This run uses the IHP SG13G2 PDK with a modified .lib file. The gates' delay, capacitance and power values were changed, so the results differ from those of the original IHP SG13G2. The other PDK files (.lef, .gds, wire RC) are unchanged.

[src/rtl/ltc2600_cmd_sequencer.sv]
// Command scheduler for the LTC2600 serial writer: request FIFO, per-channel shadow of the last
// written codes, all-channel sweep from the shadow, one command in flight with a timeout guard.
module ltc2600_cmd_sequencer #(
  parameter int unsigned DATA_WIDTH     = 16,
  parameter int unsigned FIFO_DEPTH     = 8,
  parameter int unsigned N_CH           = 8,
  parameter int unsigned TIMEOUT_CYCLES = 4096
) (
  input  logic                          clk,
  input  logic                          rstn,
  input  logic                          req_valid,
  output logic                          req_ready,
  input  logic [3:0]                    req_command,
  input  logic [3:0]                    req_address,
  input  logic [DATA_WIDTH-1:0]         req_data,
  input  logic                          sweep_start,
  input  logic                          err_clear,
  output logic                          dac_send_new_cmd,
  output logic [3:0]                    dac_command,
  output logic [3:0]                    dac_address,
  output logic [DATA_WIDTH-1:0]         dac_data,
  input  logic                          dac_write_complete,
  output logic                          busy,
  output logic [$clog2(FIFO_DEPTH):0]   fifo_count,
  output logic                          timeout_err
);

  localparam int unsigned PtrW = $clog2(FIFO_DEPTH);
  localparam int unsigned CntW = PtrW + 1;
  localparam int unsigned ChW  = $clog2(N_CH);
  localparam int unsigned ToW  = $clog2(TIMEOUT_CYCLES);
  localparam int unsigned EntW = 8 + DATA_WIDTH;
  localparam logic [3:0]  CmdWrite       = 4'h0;
  localparam logic [3:0]  CmdWriteUpdAll = 4'h2;

  typedef enum logic [1:0] {StIdle, StIssue, StWait, StGap} state_e;

  // Reset asserts asynchronously but is released on a clock edge.
  logic [1:0] rst_sync_q;
  logic       rst_n_int;
  always_ff @(posedge clk or negedge rstn) begin
    if (!rstn) rst_sync_q <= '0;
    else       rst_sync_q <= {rst_sync_q[0], 1'b1};
  end
  assign rst_n_int = rst_sync_q[1];

  state_e                state_q, state_d;
  logic [EntW-1:0]       fifo_mem_q [FIFO_DEPTH];
  logic [PtrW-1:0]       wr_ptr_q, wr_ptr_d, rd_ptr_q, rd_ptr_d;
  logic [CntW-1:0]       count_q, count_d;
  logic [DATA_WIDTH-1:0] shadow_q [N_CH];
  logic [DATA_WIDTH-1:0] shadow_d [N_CH];
  logic                  sweep_pend_q, sweep_pend_d, sweep_act_q, sweep_act_d;
  logic [ChW-1:0]        ch_q, ch_d, ch_next;
  logic [3:0]            cmd_q, cmd_d, addr_q, addr_d;
  logic [DATA_WIDTH-1:0] data_q, data_d;
  logic [ToW-1:0]        wait_cnt_q, wait_cnt_d;
  logic                  timeout_err_q, timeout_err_d;

  logic                  fifo_full, fifo_empty, push, pop, timeout_hit, sweep_more;
  logic [3:0]            head_cmd, head_addr;
  logic [DATA_WIDTH-1:0] head_data;

  assign fifo_full   = (count_q == CntW'(FIFO_DEPTH));
  assign fifo_empty  = (count_q == '0);
  assign push        = req_valid && !fifo_full;
  assign pop         = (state_q == StIdle) && !sweep_pend_q && !fifo_empty;
  assign {head_cmd, head_addr, head_data} = fifo_mem_q[rd_ptr_q];
  assign timeout_hit = (wait_cnt_q == ToW'(TIMEOUT_CYCLES - 1));
  assign sweep_more  = sweep_act_q && (ch_q != ChW'(N_CH - 1));

  always_ff @(posedge clk) begin
    if (push) fifo_mem_q[wr_ptr_q] <= {req_command, req_address, req_data};
  end

  always_comb begin
    wr_ptr_d = wr_ptr_q + PtrW'(push);
    rd_ptr_d = rd_ptr_q + PtrW'(pop);
    count_d  = count_q + CntW'(push) - CntW'(pop);
    shadow_d = shadow_q;
    if (pop && (head_cmd inside {4'h0, 4'h2, 4'h3})) begin
      for (int i = 0; i < int'(N_CH); i++) begin
        if (head_addr == 4'hF || head_addr == 4'(i)) shadow_d[i] = head_data;
      end
    end
  end

  always_ff @(posedge clk or negedge rst_n_int) begin
    if (!rst_n_int) begin
      state_q       <= StIdle;
      wr_ptr_q      <= '0;
      rd_ptr_q      <= '0;
      count_q       <= '0;
      shadow_q      <= '{default: '0};
      sweep_pend_q  <= 1'b0;
      sweep_act_q   <= 1'b0;
      ch_q          <= '0;
      cmd_q         <= '0;
      addr_q        <= '0;
      data_q        <= '0;
      wait_cnt_q    <= '0;
      timeout_err_q <= 1'b0;
    end else begin
      state_q       <= state_d;
      wr_ptr_q      <= wr_ptr_d;
      rd_ptr_q      <= rd_ptr_d;
      count_q       <= count_d;
      shadow_q      <= shadow_d;
      sweep_pend_q  <= sweep_pend_d;
      sweep_act_q   <= sweep_act_d;
      ch_q          <= ch_d;
      cmd_q         <= cmd_d;
      addr_q        <= addr_d;
      data_q        <= data_d;
      wait_cnt_q    <= wait_cnt_d;
      timeout_err_q <= timeout_err_d;
    end
  end

  always_comb begin
    state_d = state_q;
    unique case (state_q)
      StIdle:  if (sweep_pend_q || !fifo_empty) state_d = StIssue;
      StIssue: state_d = StWait;
      StWait:  if (dac_write_complete || timeout_hit) state_d = StGap;
      StGap:   state_d = sweep_more ? StIssue : StIdle;
      default: state_d = StIdle;
    endcase
  end

  // Command registers only load in IDLE and GAP, so they stay frozen through WAIT.
  always_comb begin
    sweep_pend_d  = sweep_pend_q;
    sweep_act_d   = sweep_act_q;
    ch_d          = ch_q;
    ch_next       = ch_q + 1'b1;
    cmd_d         = cmd_q;
    addr_d        = addr_q;
    data_d        = data_q;
    wait_cnt_d    = wait_cnt_q;
    timeout_err_d = timeout_err_q;
    case (state_q)
      StIdle: begin
        if (sweep_pend_q) begin
          sweep_pend_d = 1'b0;
          sweep_act_d  = 1'b1;
          ch_d         = '0;
          cmd_d        = CmdWrite;
          addr_d       = 4'h0;
          data_d       = shadow_q[0];
        end else if (!fifo_empty) begin
          cmd_d  = head_cmd;
          addr_d = head_addr;
          data_d = head_data;
        end
      end
      StIssue: wait_cnt_d = '0;
      StWait: begin
        if (!dac_write_complete) begin
          if (timeout_hit) timeout_err_d = 1'b1;
          else             wait_cnt_d    = wait_cnt_q + 1'b1;
        end
      end
      StGap: begin
        if (sweep_more) begin
          ch_d   = ch_next;
          cmd_d  = (ch_next == ChW'(N_CH - 1)) ? CmdWriteUpdAll : CmdWrite;
          addr_d = 4'(ch_next);
          data_d = shadow_q[ch_next];
        end else begin
          sweep_act_d = 1'b0;
        end
      end
      default: ;
    endcase
    if (sweep_start) sweep_pend_d  = 1'b1;
    if (err_clear)   timeout_err_d = 1'b0;
  end

  always_comb begin
    dac_send_new_cmd = (state_q == StIssue);
    dac_command      = cmd_q;
    dac_address      = addr_q;
    dac_data         = data_q;
    busy             = (state_q != StIdle) || !fifo_empty || sweep_pend_q;
    req_ready        = !fifo_full;
    fifo_count       = count_q;
    timeout_err      = timeout_err_q;
  end

endmodule
[config.mk]
export PLATFORM = ihp-sg13g2
export DESIGN_NAME = ltc2600_cmd_sequencer
export DESIGN_NICKNAME = d
export VERILOG_FILES = /design/src/rtl/ltc2600_cmd_sequencer.sv
export SDC_FILE = /design/constraint.sdc
export NUM_CORES = 1
export LEC_CHECK = 0
export ABC_AREA = 1
export CORE_MARGIN = 20
export CORE_UTILIZATION = 45
export CTS_BUF_LIST = sg13g2_buf_4 sg13g2_buf_8
export CTS_CLUSTER_DIAMETER = 100
export DETAILED_ROUTE_END_ITERATION = 12
export DONT_BUFFER_PORTS = 1
export GPL_ROUTABILITY_DRIVEN = 0
export LIB_FILES = /design/modified/sg13g2_stdcell_typ_1p20V_25C.lib
export MAX_ROUTING_LAYER = Metal4
export SLEW_MARGIN = 15
export SYNTH_ARGS = -nofsm -noshare
export SYNTH_HDL_FRONTEND = slang
export SYNTH_SLANG_ARGS = --single-unit
[constraint.sdc]
create_clock -name clk -period 5.1 [get_ports clk]
set_input_delay 0.765 -clock clk [delete_from_list [all_inputs] [get_ports clk]]
set_output_delay 0.765 -clock clk [all_outputs]
set_load 0.005 [all_outputs]
[ihp-sg13g2_excerpts/config.mk]
# From ihp-sg13g2/config.mk (excerpt)
# The design's config.mk overrides what is set with ?=.
export DONT_USE_CELLS += \
sg13g2_lgcp_1 \
sg13g2_sighold \
sg13g2_slgcp_1 \
sg13g2_dfrbp_2
export IO_PLACER_V ?= Metal2
export IO_PLACER_H ?= Metal3
export CORE_MARGIN ?= 17.5
export PLACE_DENSITY ?= 0.65
export MIN_ROUTING_LAYER    ?= Metal2
export MAX_ROUTING_LAYER    ?= Metal5
[ihp-sg13g2_excerpts/tech.lef]
# From ihp-sg13g2/lef/sg13g2_tech.lef (excerpt)
LAYER Metal1
  TYPE ROUTING ;
  DIRECTION HORIZONTAL ;
  PITCH 0.42 ;
  WIDTH 0.16 ;
END Metal1
LAYER Metal2
  TYPE ROUTING ;
  DIRECTION VERTICAL ;
  PITCH 0.48 ;
  WIDTH 0.20 ;
END Metal2
LAYER Metal3
  TYPE ROUTING ;
  DIRECTION HORIZONTAL ;
  PITCH 0.42 ;
  WIDTH 0.20 ;
END Metal3
LAYER Metal4
  TYPE ROUTING ;
  DIRECTION VERTICAL ;
  PITCH 0.48 ;
  WIDTH 0.20 ;
END Metal4
LAYER Metal5
  TYPE ROUTING ;
  DIRECTION HORIZONTAL ;
  PITCH 0.42 ;
  WIDTH 0.20 ;
END Metal5
# From ihp-sg13g2/lef/sg13g2_stdcell.lef (excerpt)
SITE CoreSite
  CLASS CORE ;
  SIZE 0.48 BY 3.78 ;
END CoreSite
[ihp-sg13g2_excerpts/setRC.tcl]
# From ihp-sg13g2/setRC.tcl (excerpt)
# kohm/um and pF/um, for estimates until the routed wires are extracted.
set_layer_rc -layer Metal2 -resistance 2.53519E-03 -capacitance 1.69121E-04
set_layer_rc -layer Metal3 -resistance 1.54329E-03 -capacitance 1.82832E-04
set_layer_rc -layer Metal4 -resistance 6.31424E-04 -capacitance 1.66454E-04
set_layer_rc -layer Metal5 -resistance 6.84051E-04 -capacitance 8.57431E-05
set_wire_rc -signal -resistance 2.07259E-03 -capacitance 1.73072E-04
set_wire_rc -clock -resistance 2.48603E-03 -capacitance 1.44812E-04
[ihp-sg13g2_excerpts/modified/cells.lib]
/* Modified .lib (not the original IHP SG13G2 values) */
/* Excerpt of the modified library that the flow read. It holds, for a selection of cell families,
   the type with the most instances after synthesis. Some cells of the worst setup path after layout
   are included. Some of that path's arcs have their delay table, with only the index points near
   the path's slews and loads. Where several tables fit an arc's edges, the slowest sets its delay;
   tables that set no delay on this path are left out. Further tables are examples, with their first
   few index points only. Other cells, attributes and tables are omitted. */
/* /design/modified/sg13g2_stdcell_typ_1p20V_25C.lib (modified) */
library (sg13g2_stdcell_typ_1p20V_25C) {
  delay_model : table_lookup;
  capacitive_load_unit (1,pf);
  leakage_power_unit : "1pW";
  time_unit : "1ns";
  voltage_unit : "1V";
  nom_voltage : 1.2;
  power_lut_template (POWER_7x7ds1) {
    variable_1 : input_transition_time;
    variable_2 : total_output_net_capacitance;
  }
  lu_table_template (TIMING_DELAY_7x7ds1) {
    variable_1 : input_net_transition;
    variable_2 : total_output_net_capacitance;
  }
  power_lut_template (passive_POWER_7x1ds1) {
    variable_1 : input_transition_time;
  }
  cell (sg13g2_a21oi_1) {
    area : 9.072;
    cell_leakage_power : 144.241;
    pin (Y) {
      direction : "output";
      function : "!((A1*A2)+B1)";
      max_capacitance : 0.3;
      timing () {
        related_pin : "B1";
        timing_sense : negative_unate;
        timing_type : combinational;
        when : "(A1 * !A2)";
        cell_rise (TIMING_DELAY_7x7ds1) {
          index_1 ("0.0186, 0.0966");
          index_2 ("0.001, 0.0234");
          values ( \
            "0.0318613, 0.128075", \
            "0.0514614, 0.153446" \
          );
        }
      }
      internal_power () {
        related_pin : "B1";
        rise_power (POWER_7x7ds1) {
          index_1 ("0.0186, 0.0966, 0.174");
          index_2 ("0.001, 0.0234, 0.039");
          values ( \
            "0.00141106, 0.0016926, 0.00166662", \
            "0.00137366, 0.00153601, 0.00156623", \
            "0.00147055, 0.00148784, 0.00152528" \
          );
        }
      }
    }
    pin (A1) {
      direction : "input";
      capacitance : 0.00304406;
      rise_capacitance : 0.00301578;
      fall_capacitance : 0.00307234;
    }
    pin (A2) {
      direction : "input";
      capacitance : 0.00307998;
      rise_capacitance : 0.00312678;
      fall_capacitance : 0.00303319;
    }
    pin (B1) {
      direction : "input";
      capacitance : 0.00290707;
      rise_capacitance : 0.00297829;
      fall_capacitance : 0.00283587;
    }
  }
  cell (sg13g2_buf_1) {
    area : 7.2576;
    cell_leakage_power : 104.801;
    pin (X) {
      direction : "output";
      function : "A";
      max_capacitance : 0.3;
      timing () {
        related_pin : "A";
        timing_sense : positive_unate;
        timing_type : combinational;
        cell_rise (TIMING_DELAY_7x7ds1) {
          index_1 ("0.0186, 0.0966, 0.174, 0.3294");
          index_2 ("0.001, 0.0234, 0.039");
          values ( \
            "0.057156, 0.132612, 0.182725", \
            "0.0954204, 0.171612, 0.221806", \
            "0.119356, 0.196396, 0.246494", \
            "0.152844, 0.23311, 0.283114" \
          );
        }
      }
    }
    pin (A) {
      direction : "input";
      capacitance : 0.00226339;
      rise_capacitance : 0.00229273;
      fall_capacitance : 0.00223405;
    }
  }
  cell (sg13g2_dfrbpq_1) {
    area : 48.9888;
    cell_leakage_power : 918.929;
    pin (Q) {
      direction : "output";
      function : "IQ";
      max_capacitance : 0.3;
      timing () {
        related_pin : "CLK";
        timing_sense : non_unate;
        timing_type : rising_edge;
        cell_rise (TIMING_DELAY_7x7ds1) {
          index_1 ("0.0186, 0.0966");
          index_2 ("0.001, 0.0234, 0.039");
          values ( \
            "0.179759, 0.254789, 0.304603", \
            "0.222965, 0.298657, 0.348604" \
          );
        }
      }
    }
    pin (CLK) {
      direction : "input";
      capacitance : 0.00229883;
      rise_capacitance : 0.00246456;
      fall_capacitance : 0.00210549;
      internal_power () {
        rise_power (passive_POWER_7x1ds1) {
          index_1 ("0.0186, 0.0966");
          values ( \
            "0.00817463, 0.00788877" \
          );
        }
      }
    }
    pin (D) {
      direction : "input";
      capacitance : 0.00117828;
      rise_capacitance : 0.00116991;
      fall_capacitance : 0.00118667;
    }
    pin (RESET_B) {
      direction : "input";
      capacitance : 0.00422193;
      rise_capacitance : 0.00423017;
      fall_capacitance : 0.00421506;
    }
    ff (IQ,IQN) {
      clear : "RESET_B'";
      clocked_on : "CLK";
      next_state : "D";
    }
  }
  cell (sg13g2_inv_1) {
    area : 5.4432;
    cell_leakage_power : 102.695;
    pin (Y) {
      direction : "output";
      function : "!(A)";
      max_capacitance : 0.3;
      timing () {
        related_pin : "A";
        timing_sense : negative_unate;
        timing_type : combinational;
        cell_rise (TIMING_DELAY_7x7ds1) {
          index_1 ("0.0186, 0.0966");
          index_2 ("0.001, 0.0234, 0.039");
          values ( \
            "0.024472, 0.101027, 0.152483", \
            "0.0474017, 0.151581, 0.205087" \
          );
        }
      }
    }
    pin (A) {
      direction : "input";
      capacitance : 0.00223661;
      rise_capacitance : 0.00227698;
      fall_capacitance : 0.00219625;
    }
  }
  cell (sg13g2_mux2_1) {
    area : 18.144;
    cell_leakage_power : 315.314;
    pin (X) {
      direction : "output";
      function : "(!S*A0)+(S*A1)";
      max_capacitance : 0.3;
      timing () {
        related_pin : "A0";
        timing_sense : positive_unate;
        timing_type : combinational;
        cell_rise (TIMING_DELAY_7x7ds1) {
          index_1 ("0.0186, 0.0966, 0.174");
          index_2 ("0.001, 0.0234");
          values ( \
            "0.0902045, 0.170837", \
            "0.130753, 0.211765", \
            "0.158346, 0.240378" \
          );
        }
      }
    }
    pin (A0) {
      direction : "input";
      capacitance : 0.00230786;
      rise_capacitance : 0.0023431;
      fall_capacitance : 0.00227261;
    }
    pin (A1) {
      direction : "input";
      capacitance : 0.00239423;
      rise_capacitance : 0.00242933;
      fall_capacitance : 0.00235913;
    }
    pin (S) {
      direction : "input";
      capacitance : 0.00419176;
      rise_capacitance : 0.00423017;
      fall_capacitance : 0.00415334;
    }
  }
  cell (sg13g2_nand2_1) {
    area : 7.2576;
    cell_leakage_power : 111.306;
    pin (Y) {
      direction : "output";
      function : "!(A*B)";
      max_capacitance : 0.3;
    }
    pin (A) {
      direction : "input";
      capacitance : 0.00297251;
      rise_capacitance : 0.00301547;
      fall_capacitance : 0.00292955;
    }
    pin (B) {
      direction : "input";
      capacitance : 0.00306746;
      rise_capacitance : 0.00318891;
      fall_capacitance : 0.00294601;
    }
  }
  cell (sg13g2_nand2b_1) {
    area : 9.072;
    pin (Y) {
      direction : "output";
      function : "!(!A_N*B)";
      max_capacitance : 0.3;
      timing () {
        related_pin : "B";
        timing_sense : negative_unate;
        timing_type : combinational;
        cell_fall (TIMING_DELAY_7x7ds1) {
          index_1 ("0.0966, 0.174");
          index_2 ("0.001, 0.0234, 0.039");
          values ( \
            "0.0715678, 0.19652, 0.272431", \
            "0.0882483, 0.232632, 0.312326" \
          );
        }
      }
    }
    pin (A_N) {
      direction : "input";
      capacitance : 0.00230945;
      rise_capacitance : 0.00234026;
      fall_capacitance : 0.00227863;
    }
    pin (B) {
      direction : "input";
      capacitance : 0.00311613;
      rise_capacitance : 0.00323802;
      fall_capacitance : 0.00299425;
    }
  }
  cell (sg13g2_nor2_1) {
    area : 7.2576;
    cell_leakage_power : 104.484;
    pin (Y) {
      direction : "output";
      function : "!(A+B)";
      max_capacitance : 0.3;
    }
    pin (A) {
      direction : "input";
      capacitance : 0.0026758;
      rise_capacitance : 0.00265072;
      fall_capacitance : 0.00270088;
    }
    pin (B) {
      direction : "input";
      capacitance : 0.00256877;
      rise_capacitance : 0.00263364;
      fall_capacitance : 0.0025039;
    }
  }
  cell (sg13g2_nor3_2) {
    area : 16.3296;
    pin (Y) {
      direction : "output";
      function : "!(A+B+C)";
      max_capacitance : 0.6;
      timing () {
        related_pin : "C";
        timing_sense : negative_unate;
        timing_type : combinational;
        cell_rise (TIMING_DELAY_7x7ds1) {
          index_1 ("0.0186, 0.0966");
          index_2 ("0.001, 0.0468");
          values ( \
            "0.0402792, 0.220568", \
            "0.0604888, 0.24607" \
          );
        }
      }
    }
    pin (A) {
      direction : "input";
      capacitance : 0.00506853;
      rise_capacitance : 0.00501064;
      fall_capacitance : 0.00512641;
    }
    pin (B) {
      direction : "input";
      capacitance : 0.00506158;
      rise_capacitance : 0.00506013;
      fall_capacitance : 0.00506303;
    }
    pin (C) {
      direction : "input";
      capacitance : 0.00490323;
      rise_capacitance : 0.00505397;
      fall_capacitance : 0.00475248;
    }
  }
  cell (sg13g2_o21ai_1) {
    area : 9.072;
    cell_leakage_power : 102.578;
    pin (Y) {
      direction : "output";
      function : "!((A1+A2)*B1)";
      max_capacitance : 0.3;
      timing () {
        related_pin : "A1";
        timing_sense : negative_unate;
        timing_type : combinational;
        cell_rise (TIMING_DELAY_7x7ds1) {
          index_1 ("0.0186, 0.0966, 0.174");
          index_2 ("0.001, 0.0234, 0.039");
          values ( \
            "0.0474575, 0.158775, 0.234999", \
            "0.0676973, 0.181783, 0.258207", \
            "0.0808576, 0.201473, 0.278177" \
          );
        }
      }
      timing () {
        related_pin : "B1";
        timing_sense : negative_unate;
        timing_type : combinational;
        when : "(!A1 * A2)";
        cell_fall (TIMING_DELAY_7x7ds1) {
          index_1 ("0.0186, 0.0966");
          index_2 ("0.001, 0.0234, 0.039");
          values ( \
            "0.0216781, 0.0890489, 0.134676", \
            "0.0364363, 0.117083, 0.163397" \
          );
        }
      }
      internal_power () {
        related_pin : "B1";
        rise_power (POWER_7x7ds1) {
          index_1 ("0.0186, 0.0966, 0.174");
          index_2 ("0.001, 0.0234");
          values ( \
            "0.00101842, 0.00132726", \
            "0.000926194, 0.00118532", \
            "0.00101536, 0.00109833" \
          );
        }
      }
    }
    pin (A1) {
      direction : "input";
      capacitance : 0.00269724;
      rise_capacitance : 0.00277134;
      fall_capacitance : 0.00262314;
    }
    pin (A2) {
      direction : "input";
      capacitance : 0.00267248;
      rise_capacitance : 0.00282203;
      fall_capacitance : 0.00252293;
    }
    pin (B1) {
      direction : "input";
      capacitance : 0.0025677;
      rise_capacitance : 0.0026397;
      fall_capacitance : 0.00249571;
    }
  }
  cell (sg13g2_tiehi) {
    area : 7.2576;
    cell_leakage_power : 68.518;
    pin (L_HI) {
      direction : "output";
      function : "1";
    }
  }
  cell (sg13g2_xnor2_1) {
    area : 14.5152;
    cell_leakage_power : 208.401;
    pin (Y) {
      direction : "output";
      function : "!(A^B)";
      max_capacitance : 0.3;
      timing () {
        related_pin : "A";
        timing_sense : non_unate;
        timing_type : combinational;
        cell_rise (TIMING_DELAY_7x7ds1) {
          index_1 ("0.0186, 0.0966, 0.174");
          index_2 ("0.001, 0.0234, 0.039");
          values ( \
            "0.0451488, 0.154724, 0.229368", \
            "0.0680084, 0.181424, 0.25637", \
            "0.0822092, 0.204485, 0.280078" \
          );
        }
      }
    }
    pin (A) {
      direction : "input";
      capacitance : 0.00612775;
      rise_capacitance : 0.00616393;
      fall_capacitance : 0.00609157;
    }
    pin (B) {
      direction : "input";
      capacitance : 0.00554626;
      rise_capacitance : 0.00556947;
      fall_capacitance : 0.00552304;
    }
  }
}
(results with the modified .lib)
== Cells and area after synthesis, for the excerpt's cell types ==
{| class="wikitable"
|+ Cells by type
! library cell !! number !! total area (µm²)
|-
| dfrbpq_1 || 376 || 18419.8
|-
| a21oi_1 || 335 || 3039.1
|-
| o21ai_1 || 329 || 2984.7
|-
| nor2_1 || 273 || 1981.3
|-
| inv_1 || 185 || 1007.0
|-
| nand2_1 || 100 || 725.8
|-
| buf_1 || 53 || 384.7
|-
| mux2_1 || 16 || 290.3
|-
| nand2b_1 || 13 || 117.9
|-
| xnor2_1 || 12 || 174.2
|-
| nor3_2 || 4 || 65.3
|-
| tiehi || 1 || 7.3
|-
| other types (22) || 288 || 3874.5
|-
| total || 1985 || 33071.9
|}

== Worst setup path after layout, arc by arc ==
Extracted parasitics: loads include the wires, and delays are computed at the effective capacitance, not at the whole load.

* Kind: flip-flop to flip-flop
* Clock arrival at the launching flip-flop: 0.3607 ns

{| class="wikitable"
|+ Arcs
! library cell !! arc !! edge in and out !! wire delay to the input (ns) !! input transition (ns) !! output load (pF) !! cell delay (ns)
|-
| dfrbpq_1 || CLK to Q || rise to rise || 0.0000 || 0.0354 || 0.0304 || 0.2864
|-
| buf_1 || A to X || rise to rise || 0.0004 || 0.1482 || 0.0254 || 0.1944
|-
| buf_1 || A to X || rise to rise || 0.0003 || 0.1266 || 0.0265 || 0.1910
|-
| buf_1 || A to X || rise to rise || 0.0002 || 0.1314 || 0.0287 || 0.1995
|-
| o21ai_1 || A1 to Y || rise to fall || 0.0002 || 0.1416 || 0.0048 || 0.0724
|-
| a21oi_1 || B1 to Y || fall to rise || 0.0000 || 0.0425 || 0.0042 || 0.0519
|-
| nor2_1 || A to Y || rise to fall || 0.0000 || 0.0459 || 0.0035 || 0.0355
|-
| o21ai_1 || A2 to Y || fall to rise || 0.0000 || 0.0232 || 0.0114 || 0.0951
|-
| nor2_1 || A to Y || rise to fall || 0.0001 || 0.1043 || 0.0055 || 0.0590
|-
| nor3_2 || C to Y || fall to rise || 0.0000 || 0.0373 || 0.0189 || 0.1160
|-
| nand2b_1 || B to Y || rise to fall || 0.0006 || 0.1305 || 0.0193 || 0.1879
|-
| buf_1 || A to X || fall to fall || 0.0003 || 0.1553 || 0.0404 || 0.2255
|-
| buf_1 || A to X || fall to fall || 0.0001 || 0.1502 || 0.0297 || 0.1964
|-
| buf_1 || A to X || fall to fall || 0.0005 || 0.1134 || 0.0252 || 0.1734
|-
| buf_1 || A to X || fall to fall || 0.0003 || 0.0976 || 0.0324 || 0.1866
|-
| buf_1 || A to X || fall to fall || 0.0005 || 0.1223 || 0.0378 || 0.2080
|-
| buf_1 || A to X || fall to fall || 0.0009 || 0.1412 || 0.0188 || 0.1639
|-
| o21ai_1 || A1 to Y || fall to rise || 0.0002 || 0.0785 || 0.0071 || 0.0938
|-
| o21ai_1 || B1 to Y || rise to fall || 0.0001 || 0.0910 || 0.0059 || 0.0529
|}

* Arrival: 3.1551 ns
* Data required time: 5.3115 ns
* Slack: 2.1564 ns

(results with the modified .lib)
==> impl.org <==
** Critical path
- STA classifies the critical path endpoint as a flip-flop.
- Startpoint types :: flip-flop
- Capture instance of the worst register-to-register path :: shadow_q[76]
- Required time of the critical path :: about 5.3 ns
- Along the worst path, the maximum fanout reaches 8.
- Reg2reg path depth :: 18
- At the worst endpoint, the arrival time is 3.16 ns.
- The critical path is of the flip-flop to flip-flop type.
- In this run the register-to-register setup slack is ~2.2 ns.
- Startpoint of the worst register-to-register path :: rd_ptr_q[2]

** STA
- Final period utilization :: between 50% and 60%
- Between clock sinks in the finished design, the worst skew comes to 0.0138 ns.
- Setup violations remaining at the end of the flow were counted as 0.
- Max-fanout violation count :: 0
- Actual transition at the worst max-transition pin :: 0.502 ns
- RSZ-0062 raised after global routing :: false
- The number of hold-slack violations in the final timing report was 0.
- Fmax achieved :: 0.340 GHz
- Adding up every negative setup slack in the final design gives 0 ns.
- The smallest clock period supported by the final layout is computed as 2.94 ns.
- Slew HR :: between 70% and 80%
- Least setup slack across all paths after layout :: 2.16 ns
- The number of pins with negative max-slew slack in the final report is 0.

** Logic synthesis
- After synthesis the cells add up to around 33,000 um^2.
- Cells after synthesis :: 1,985
- For this run, the number of Yosys warnings is 1.
- The largest total area in the synthesized netlist belongs to dfrbpq_1.
- Synthesis inferred 376 register bits.
- Sequential elements use 55.7% of the synthesized area.
- Per-instance average area after synthesis :: ~17 um^2
- Ranking of synthesized cells by area :: dfrbpq_1 56%, a21oi_1 9.2%, o21ai_1 9.0%
- The share of synthesized area in the top cell type comes to 55.7%.
- Count of unique library cells instantiated by Yosys :: 34

** Clock network
- Clock latency on the worst-skew pair, taken at its later pin, is 0.36 ns.
- TritonCTS clock tree :: done
- In this run the number of H-tree levels came out at 3.
- Clock Path Buffers :: 3
- Clk sink count :: 376
- The number of setup buffers added after CTS is 0.
- The tree is rooted in a buf_8.
- Clock-pin slew was measured on the worst setup and hold paths at 0.04 ns.
- CTS resizes :: 0
- The number of clock buffers added by TritonCTS is 56.
- Post-cts hold buffer count :: 0

** Global route
- Global routing finished with a remaining overflow of 0.
- Entering global routing, the biggest net connects 9 pins.
- GRT Total Usage :: 12.0%
- Number of global-route vias before repair :: between 10,000 and 15,000
- First-pass GRT wire length :: 101,000 um
- The number of antenna violations at the first check in global routing was 0.

** Routing
- The detailed router finished its first iteration with 828 violations.
- Number of design rule violations left after detail routing :: 0
- Vias post-DR :: around 15,000
- The first TritonRoute pass finished after 4 iterations.
- For this block, the routed nets add up to roughly 66,000 um of wire.
- After detailed routing, the number of vias per cell comes to 6.30.
- Once detail routing completed, the nets flagged for antenna violations numbered 0.
- Dividing the detail-routed wire length by the instance count gives about 28 um.

** Floorplan
- The die covers slightly below 100,000 um^2.
- The flow inserted 0 tap cells.
- Measured along the x axis, the die boundary spans just over 300 um.
- Placeable Area :: 72,700 um^2
- Starting density of the core :: 45.5%
- From bottom edge to top edge, the die measures 311 um.
- Cell row count :: just over 70
- Number of I/O pins :: 62

** Final layout
- Diodes inserted :: 0
- Fraction of the core area covered by cells at the end of the flow :: around half
- Counting the fill cells in the layout gives around 4,200.
- Compared with the post-synthesis result, the final layout area differs by 6.74%.
- Total number of nets in the final design :: 2,339
- The post-route netlist has 4.42% of its cells at a drive strength greater than 1.

** Flow run
- Count of maximum capacitance violations :: 0

** Power
- Leakage power of the design :: roughly 3100 nW
- Dividing total power by cell area gives a power density of between 200 and 250 nW/um^2.
- Maximum vdd drop :: approximately 4.5 mV

** Worst hold path
- For hold timing, the worst endpoint is rst_sync_q[1].
- In this run the worst hold path is classified as flip-flop to flip-flop.
- The startpoint identified for the worst hold timing path is rst_sync_q[0].
- The worst hold path passes through 0 cells.

** Placement
- Port buffering added 0 buffers.
- Worst setup slack before clock tree synthesis :: 2.24 ns
- Hpwl dp :: between 50,000 and 60,000 um

** Status
- Result of the run :: finished, final reports clean
[critical path: stages, from the launching register on]
cell and delay, ns:
dfrbpq_1 0.29, buf_1 0.19, buf_1 0.19, buf_1 0.20, o21ai_1 0.07, a21oi_1 0.05, nor2_1 0.04, o21ai_1 0.10
nor2_1 0.06, nor3_2 0.12, nand2b_1 0.19, buf_1 0.23, buf_1 0.20, buf_1 0.17, buf_1 0.19, buf_1 0.21
buf_1 0.16, o21ai_1 0.09, o21ai_1 0.05
[flip-flops by register name, summed over array words and instances, names as in the netlist]
signal / count
fifo_mem_q: 192
shadow_q: 128
dac_data: 16
wait_cnt_q: 12
dac_address: 4
dac_command: 4
fifo_count: 4
ch_q: 3
rd_ptr_q: 3
wr_ptr_q: 3
rst_sync_q: 2
state_q: 2
sweep_act_q: 1
sweep_pend_q: 1
timeout_err: 1
[cells in the final DEF, fill, tap and decap left out, types with 13 or more instances in the layout]
master,instances
a21o_1,15
a21oi_1,335
a221oi_1,15
a22oi_1,75
buf_1,225
buf_8,57
dfrbpq_1,376
inv_1,185
mux2_1,16
nand2_1,100
nand2b_1,13
nor2_1,273
nor3_1,22
o21ai_1,329
tiehi,193
[cells by family (layout without fill, tap and decap cells)]
group / count (synthesis) / count (layout) / synth area share, %
AO/OA/AOI/OAI: 775 / 775 / 22.2
XOR/XNOR: 14 / 14 / 0.614
buffers and inverters: 347 / 478 / 9.83
flip-flops: 376 / 376 / 55.7
other: 1 / 193 / 0.0219
multiplexers: 16 / 16 / 0.878
AND/OR/NAND/NOR: 456 / 456 / 10.8
[cells in the mapped netlist, drive strengths merged]
library cell,n
dfrbpq,376
a21oi,340
o21ai,329
nor2,281
inv,196
buf,151
nand2,112
a22oi,75
nor3,26
a21o,16
mux2,16
a221oi,15
nand2b,13
nor2b,12
xnor2,12
nor4,6
nand3,5
xor2,2
nand3b,1
tiehi,1
[area by class of cell]
cell class                 count  area [um^2]  area share [%]
clock buffer                  57         1340            3.81
sequential                   376        18400            52.2
timing repair buffer         225         1630            4.63
inverter                     196         1110            3.14
multi-input combinational   1261        11400            32.3
tie                          193         1400            3.97
[worst max path at each step]
stage	from	end	slack, ns
floorplan	rst_sync_q[1]	ch_q[0]	1.67
global placement	rd_ptr_q[2]	shadow_q[49]	2.37
detailed placement	rd_ptr_q[2]	shadow_q[81]	2.24
CTS	rd_ptr_q[2]	shadow_q[81]	2.22
global route	rd_ptr_q[2]	shadow_q[76]	1.90
finish	rd_ptr_q[2]	shadow_q[76]	2.16
[stage by stage]
stage	hold slack, ns	power [mW]	cell area (um^2)	std cells
floorplan	0.211	6.24	34500	2177
global placement	0.215	7.10	34000	2251
finish	0.225	8.29	35300	2308
global route	0.237	8.85	35300	2308
detailed placement	0.217	7.17	34000	2251
CTS	0.228	8.28	35300	2308
[report_power, final]
part           total [mW]  internal (mW)  switching, mW
registers            4.50           4.12          0.382
clock network        1.12          0.443          0.670
logic                2.67          0.629           2.04
total                8.29           5.19           3.09
[layer usage]
layer   wire length (um)  vias to the layer above  global-route usage (%)  share of wire [%]
Metal2             33100                     6742                    20.8                 50
Metal4              2480                        0                   0.232                3.8
Metal1                 -                     7442                       -                  -
Metal5                 0                        -                       -                  0
Metal3             30100                      358                    14.3                 46
Power figures use the tool's default switching activity.
